==> src/rtl/pg_monitor.sv <==
// Power-good supervisor: synchronises and debounces regulator power-good pins,
// sequences a qualified system enable and latches the first failing rail.
`timescale 1ns/1ps
module pg_monitor #(
  parameter int NUM_RAILS       = 8,
  parameter int DEBOUNCE_CYCLES = 64,
  parameter int STARTUP_CYCLES  = 6400,
  localparam int FRW = (NUM_RAILS > 1) ? $clog2(NUM_RAILS) : 1
) (
  input  logic                 sysclk,
  input  logic                 reset,
  input  logic [NUM_RAILS-1:0] pg_raw,
  input  logic [NUM_RAILS-1:0] rail_mask,
  input  logic                 fault_clear,
  output logic [NUM_RAILS-1:0] pg_filtered,
  output logic                 sys_enable,
  output logic                 fault,
  output logic [FRW-1:0]       fault_rail,
  output logic [1:0]           state
);

  localparam int DCW = $clog2(DEBOUNCE_CYCLES + 1);
  localparam int SCW = (STARTUP_CYCLES > 1) ? $clog2(STARTUP_CYCLES) : 1;
  localparam logic [DCW-1:0] DB_LAST = DCW'(DEBOUNCE_CYCLES - 1);
  localparam logic [SCW-1:0] SU_LAST = SCW'(STARTUP_CYCLES - 1);

  typedef enum logic [1:0] {
    ST_WAIT    = 2'b00,
    ST_STARTUP = 2'b01,
    ST_RUN     = 2'b10,
    ST_FAULT   = 2'b11
  } state_t;

  logic [NUM_RAILS-1:0] sync1_q, pg_sync_q;
  logic [NUM_RAILS-1:0] pg_filt_q, pg_filt_d;
  logic [DCW-1:0]       db_cnt_q [NUM_RAILS];
  logic [DCW-1:0]       db_cnt_d [NUM_RAILS];
  state_t               state_q, state_d;
  logic [SCW-1:0]       su_cnt_q, su_cnt_d;
  logic                 en_q, en_d;
  logic                 fault_q, fault_d;
  logic [FRW-1:0]       rail_q, rail_d, low_idx;
  logic [NUM_RAILS-1:0] bad;
  logic                 all_good, drop;

  // Per-rail debounce: a filtered bit flips only after DEBOUNCE_CYCLES mismatched cycles.
  always_comb begin
    pg_filt_d = pg_filt_q;
    db_cnt_d  = db_cnt_q;
    for (int i = 0; i < NUM_RAILS; i++) begin
      if (pg_sync_q[i] == pg_filt_q[i]) begin
        db_cnt_d[i] = '0;
      end else if (db_cnt_q[i] == DB_LAST) begin
        db_cnt_d[i]  = '0;
        pg_filt_d[i] = ~pg_filt_q[i];
      end else begin
        db_cnt_d[i] = db_cnt_q[i] + DCW'(1);
      end
    end
  end

  assign bad      = ~pg_filt_q & rail_mask;
  assign drop     = |bad;
  assign all_good = &(pg_filt_q | ~rail_mask);

  // Lowest-index failing required rail; scanning downward lets the lowest one win.
  always_comb begin
    low_idx = '0;
    for (int i = NUM_RAILS - 1; i >= 0; i--) begin
      low_idx = bad[i] ? FRW'(i) : low_idx;
    end
  end

  // Sequencing FSM next-state and registered-output values.
  always_comb begin
    state_d  = state_q;
    su_cnt_d = su_cnt_q;
    en_d     = 1'b0;
    fault_d  = fault_q;
    rail_d   = rail_q;
    case (state_q)
      ST_WAIT: begin
        if (all_good) begin
          state_d  = ST_STARTUP;
          su_cnt_d = '0;
        end else begin
          state_d = ST_WAIT;
        end
      end
      ST_STARTUP: begin
        if (drop) begin
          state_d = ST_WAIT;
        end else if (su_cnt_q == SU_LAST) begin
          state_d = ST_RUN;
          en_d    = 1'b1;
        end else begin
          su_cnt_d = su_cnt_q + SCW'(1);
        end
      end
      ST_RUN: begin
        if (drop) begin
          state_d = ST_FAULT;
          fault_d = 1'b1;
          rail_d  = low_idx;
        end else begin
          en_d = 1'b1;
        end
      end
      ST_FAULT: begin
        // Clearing always goes back through a full startup delay.
        if (fault_clear) begin
          state_d = ST_WAIT;
          fault_d = 1'b0;
        end else begin
          fault_d = 1'b1;
        end
      end
      default: begin
        state_d = ST_WAIT;
        fault_d = 1'b0;
      end
    endcase
  end

  // Synchroniser and debounce state.
  always_ff @(posedge sysclk or posedge reset) begin
    if (reset) begin
      sync1_q   <= '0;
      pg_sync_q <= '0;
      pg_filt_q <= '0;
      for (int i = 0; i < NUM_RAILS; i++) begin
        db_cnt_q[i] <= '0;
      end
    end else begin
      sync1_q   <= pg_raw;
      pg_sync_q <= sync1_q;
      pg_filt_q <= pg_filt_d;
      db_cnt_q  <= db_cnt_d;
    end
  end

  // FSM state and its registered outputs.
  always_ff @(posedge sysclk or posedge reset) begin
    if (reset) begin
      state_q  <= ST_WAIT;
      su_cnt_q <= '0;
      en_q     <= 1'b0;
      fault_q  <= 1'b0;
      rail_q   <= '0;
    end else begin
      state_q  <= state_d;
      su_cnt_q <= su_cnt_d;
      en_q     <= en_d;
      fault_q  <= fault_d;
      rail_q   <= rail_d;
    end
  end

  assign pg_filtered = pg_filt_q;
  assign sys_enable  = en_q;
  assign fault       = fault_q;
  assign fault_rail  = rail_q;
  assign state       = state_q;

endmodule

==> config.mk <==
export PLATFORM = asap7
export DESIGN_NAME = pg_monitor
export DESIGN_NICKNAME = d
export VERILOG_FILES = /design/src/rtl/pg_monitor.sv
export SDC_FILE = /design/constraint.sdc
export NUM_CORES = 1
export LEC_CHECK = 0
export BUFFER_PORTS_ARGS = -buffer_cell BUFx2_ASAP7_75t_R
export CAP_MARGIN = 0
export CORE_ASPECT_RATIO = 0.7
export CORE_UTILIZATION = 55
export CORNER = TC
export CTS_CLUSTER_SIZE = 12
export DETAILED_ROUTE_END_ITERATION = 7
export GPL_TIMING_DRIVEN = 1
export PLACE_DENSITY = 0.78
export SLEW_MARGIN = 20
export SYNTH_ARGS = -nofsm -noshare
export SYNTH_HDL_FRONTEND = slang
export SYNTH_SLANG_ARGS = --single-unit
==> constraint.sdc <==
# times in ps, capacitances in fF
create_clock -name sysclk -period 325 [get_ports sysclk]
set_input_delay 65 -clock sysclk [delete_from_list [all_inputs] [get_ports sysclk]]
set_output_delay 65 -clock sysclk [all_outputs]
set_load 0.5 [all_outputs]
# --- After elaboration in Yosys (flattened, before gate mapping) ---
# Index checks and enable logic that the tools add are counted.
classes:
  addsub: 9
  mux: 41
  div: 0
  eq_ne: 26
  order_cmp: 0
  n_bitwise: 20
  reduce_logical: 17
  shift: 0
  n_mul: 0
op_table:
  columns: ["op", "n"]
  rows:
  - ["two-way mux 7 bit", 16]
  - ["adder 7 x 1 -> 7 bit (second input constant)", 8]
  - ["equality test 7 x 6 -> 1 bit (second input constant)", 8]
  - ["two-way mux 13 bit", 3]
  - ["one-hot mux 13 bit (2 select lines)", 1]
  - ["two-way mux 3 bit", 8]
  - ["AND reduction 2 bit", 10]
  - ["NOT 1 bit", 16]
  - ["NOT 8 bit", 2]
  - ["adder 13 x 1 -> 13 bit (second input constant)", 1]
  - ["equality test 13 bit (second input constant)", 1]
  - ["inequality test 2 bit (second input constant)", 5]
  - ["AND 8 bit", 1]
  - ["equality test 1 bit", 8]
  - ["two-way mux 2 bit", 4]
  - ["bitwise OR 8 bit", 1]
  - ["one-hot mux 2 bit (4 select lines)", 1]
  - ["AND reduction 8 bit", 1]
  - ["OR reduction 8 bit", 1]
  - ["two-way mux 1 bit", 6]
  - ["equality test 2 bit (second input constant)", 2]
  - ["one-hot mux 1 bit (2 select lines)", 2]
  - ["AND reduction 4 bit", 1]
  - ["nonzero test 2 bit", 2]
  - ["4 further kinds", 4]
totals:
  mem_count: 0
  latch_bits: 0
  register_bits: 100
  out_inout_bits: 15
  word_cells: 136
  ramBits: 0
  mem_bits_ro: 0
  input_bits: 19

# --- Logic depth before layout (Yosys ltp) ---
depth:
  word_depth: 10
  mapped_depth: 7
  ltp_nobuf: 5

# --- Worst setup path after synthesis ---
# OpenSTA, ideal clock, no wires.
synth_timing:
  path_kind: "reg2reg"
  from: "reg su_cnt_q[2]"
  to: "reg su_cnt_q[1]"
  synth_period_minus_slack_ps: 295.2
  path_stages_with_launch: 8
  arrival_time_ps: 286.5
  setup_ps: 8.6
  slack_ps: 29.8
  path_buffers: 2
  cell_sequence: "DFFASRHQNx1 > OR5x1 > BUFx3 > OR3x1 > OA211x2 > BUFx6f > AND3x1 > AO221x2"
synth_between:
  elab_chain_cells: 3
synth_lines:
  columns: ["item", "line", "source"]
  rows:
  - ["from (decl)", "39", "logic [SCW-1:0] su_cnt_q, su_cnt_d;"]
  - ["from (signal assigned)", "152", "su_cnt_q <= su_cnt_d;"]
  - ["equality test 13 bit", "93", "end else if (su_cnt_q == SU_LAST) begin"]
  - ["inequality test 2 bit (no line)", null, null]
  - ["AND reduction 4 bit (no line)", null, null]
# No other way between the ends.
# A chain may end at the register's enable or synchronous reset.

# --- Worst setup path after layout ---
layout_timing:
  from: "reg state_q[1], in the netlist state[1]"
  to: "out state[1]"
layout_rtl:
  columns: ["item", "line", "source"]
  rows:
  - ["from (decl)", "38", "state_t state_q, state_d;"]
  - ["from (signal assigned)", "151", "state_q <= state_d;"]
  - ["to (decl)", "19", "output logic [1:0] state"]
# No word-level cell between the ends.

==> results.py <==
metrics = {
    "job": {
        "timing.max_cap.violations": 0,
    },
    "yosys": {
        "post_synth_instance_area_um2": 67.96,
        "syn_area_per_cell_um2": 0.1573,
        "synth_cells": 432,
        "post_synth_num_cell_types": 30,
        "synth.ff_latch_count": 100,
        "yosysSeqAreaShare": 0.5578,
        "synthesis.yosys.warnings": 1,
    },
    "floorplanning": {
        "floorplan.die.height_um": 11.30,
        "design.portCount": 34,
        "placement_rows": 34,
        "floorplan.initialDensity": 0.5595,
        "die_area_um2": 172.7,
        "core_um2": 121.5,
        "fp.dieW_um": 15.29,
    },
    "setup_path": {
        "critical_path.startpoint_type": "register",
        "endpoint_kind": "output pin",
        "timing.critical_path.fanout_max": 9,
        "worstPathRequired_ps": 260,
        "criticalPathCategory": "register to output pin",
        "cp.arrival_ps": 238,
    },
    "drt": {
        "routed_wire_length_per_instance_um": 1.680,
        "route.detailed.drc": 0,
        "drtIter0Drc": 134,
        "routed_wirelength_um": 1107,
        "route.m3.wl_um": 556,
        "route.antenna.remaining_nets": 0,
        "firstDrtPassIters": 3,
        "route.detailed.vias_per_inst": 6.709,
        "routedLengthm2_um": 414,
        "m4RoutedLength_um": 107,
        "num_vias": 4421,
    },
    "sta": {
        "setup_total_negative_slack_ps": 0,
        "finalHoldViolCount": 0,
        "timing.final.max_slew_violations": 0,
        "finClkSkew_ps": 5.216,
        "grt_setup_unrepaired": "false",
        "setup_viol_count_final": 0,
        "maxClockFrequency_mhz": 3304,
        "timing.final.crit_period_ps": 302.7,
        "tightestPinTransition_ps": 116.9,
        "timing.slew.headroom": 0.6346,
        "fin_crit_sh": 0.9314,
        "hold-worst-slack_ps": 11.49,
    },
    "finish": {
        "final_layout_size_suffix_gt1_frac": 0.2487,
        "areaGrowthSynthToFinish_pct": 17.14,
        "area_occupied_by_multi_input_gates_um2": 26.86,
        "ff_latch_area_um2": 37.91,
        "post_route_cell_area_um2": 79.61,
        "fill_cells": 632,
        "finish.net_count": 606,
        "antenna_cells_inserted": 0,
    },
    "pwr": {
        "switchingPower_mw": 0.2016,
        "static-leakage-power_nw": 53.39,
        "cellInternalPower_mw": 0.3945,
        "seqPwrFrac": 0.483,
        "sw_frac_of_total": 0.3382,
        "power_frac_comb": 0.190,
        "power.density_mw_per_mm2": 7489,
        "clock_power_share": 0.327,
        "worst_ir_drop_vdd_mv": 2.982,
    },
    "placement": {
        "post_dp_cell_area_um2": 77.23,
        "io_buffer_count": 33,
        "place_congestion": 0.5700,
        "hpwl_um": 819.8,
    },
    "cts": {
        "clk-insertion-delay-late_ps": 66,
        "clock_tree.htree_level_count": 3,
        "clk_pin_slew_ps": 29,
        "cts.path.max_buffers": 2,
        "clock-root-buffer": "BUFx4",
        "clock_sink_count": 100,
        "tritoncts_clock_tree": "done",
        "cts_made_buffers": 9,
    },
    "global_routing": {
        "aggregate_global_routing_overflow": 0,
        "grt_start_max_net_pins": 65,
        "number_of_global_route_vias_before_repair": 4075,
        "global_route.usage.total": 0.08225,
        "global_route_wire_length_before_repair_um": 1830,
    },
    "hold_path": {
        "hold_class": "primary input to register",
    },
    "run_status": {
        "status": "finished, final reports clean",
    },
}
## kinds of logic (layout without fill, tap and decap cells)
group	after synthesis	after routing	share of synthesized area
other	1	100	0.0006436
AND/OR/NAND/NOR	186	186	0.2454
AO/OA/AOI/OAI	67	67	0.1120
XOR/XNOR	16	16	0.03776
buffers and inverters	62	122	0.04634
flip-flops	100	100	0.5578
## registers in the layout (all words and copies together) (netlist names)
name	flops
state	2
fault_rail	3
pg_sync_q	8
su_cnt_q	13
pg_filtered	8
sync1_q	8
fault	1
db_cnt_q	56
sys_enable	1
## worst max-delay path, stage by stage (launching register included)
cell and delay (ps):
DFFASRHQNx1 89, INVx1 50, BUFx2 32
## placed cells by master (no fill, tap or decap), types with 4 or more instances in the layout
master       instances
OAI21x1             19
AOI21x1              5
AND3x1              50
XOR2x2              16
AO22x1               4
AOI22x1              6
TIEHIx1            100
BUFx4                9
INVx1               49
AO21x1              15
BUFx3               13
OA21x2               9
BUFx2               42
NAND2x1             34
AND2x2              29
NOR2x1               5
OR3x1               38
OR4x1                5
OR2x2               15
DFFASRHQNx1        100
## path summary, 6_finish.rpt
kind,depth (start not counted),slack [ps],end,from
max,2,22,state[1],state[1]
min,2,11,sync1_q[6],pg_raw[6]
max reg2reg,5,35,su_cnt_q[1],su_cnt_q[0]
min reg2reg,1,43,pg_sync_q[1],sync1_q[1]
max in group asynchronous,3,256,db_cnt_q[43],reset
min in group asynchronous,3,18,pg_filtered[7],reset
## layout make-up
cell class                      count  share of cell area
Clock inverter                      4            0.007509
Multi-Input combinational cell    269              0.3374
Clock buffer                       11             0.01502
Sequential cell                   100              0.4762
Timing Repair Buffer               56             0.05549
Inverter                           51             0.02857
Tie cell                          100             0.05495
Tap cell                           68             0.02491
## per-stage QoR
step / std cells / total power [mW] / setup slack [ps] / utilization
2_1_floorplan: 531 / 0.3796 / 29.81 / -
4_1_cts: 659 / 0.5983 / 21.77 / 0.6555
3_5_place_dp: 636 / 0.4072 / 27.65 / 0.6359
3_3_place_gp: 636 / 0.4056 / 28.62 / 0.6359
6_report: 659 / 0.5961 / 22.29 / 0.6555
5_1_grt: 659 / 0.6168 / 12.08 / 0.6555
## what timing repair did
action / 4_1_cts / 5_1_grt
endpoints found under the hold margin: 8 / 0
setup buffers: 0 / 0
setup endpoints to repair: 0 / 0
hold buffers: 8 / 0
resized for setup: 0 / 0
## power by group through the flow
stage,clock network (mW),logic [mW],registers (mW)
2_1_floorplan,0,0.0885,0.291
3_3_place_gp,0,0.110,0.295
3_5_place_dp,0,0.111,0.296
4_1_cts,0.197,0.113,0.288
5_1_grt,0.207,0.120,0.290
6_report,0.195,0.113,0.288
## cells in the mapped netlist (all sizes together)
cell	count	area share
AO221	1	0.0024
OR4	5	0.0075
OAI22	1	0.0021
DFFASRHQN	100	0.56
AOI22	6	0.013
OA22	2	0.0043
NOR3	2	0.0047
AND3	50	0.064
OR3	38	0.049
OAI21	19	0.033
AO32	3	0.0051
OR2	15	0.019
BUF	11	0.013
AOI21	5	0.0086
XOR2	16	0.038
TIEHI	1	0.00064
INV	51	0.033
NAND2	34	0.044
OA211	2	0.0034
OR5	3	0.0051
AND2	29	0.037
OA21	9	0.014
NOR2	5	0.0064
AND5	2	0.0034
AO21	15	0.019
AO22	4	0.0077
AND4	3	0.0045
## layer usage
layer,vias up,track usage,share of wire
M4,36,0.02906,0.097
M6,0,0,0
M7,-,0,0
M2,2493,0.1919,0.37
M3,236,0.1650,0.50
M1,1656,-,-
M5,0,0.01909,0.026
Power figures use the tool's default switching activity.
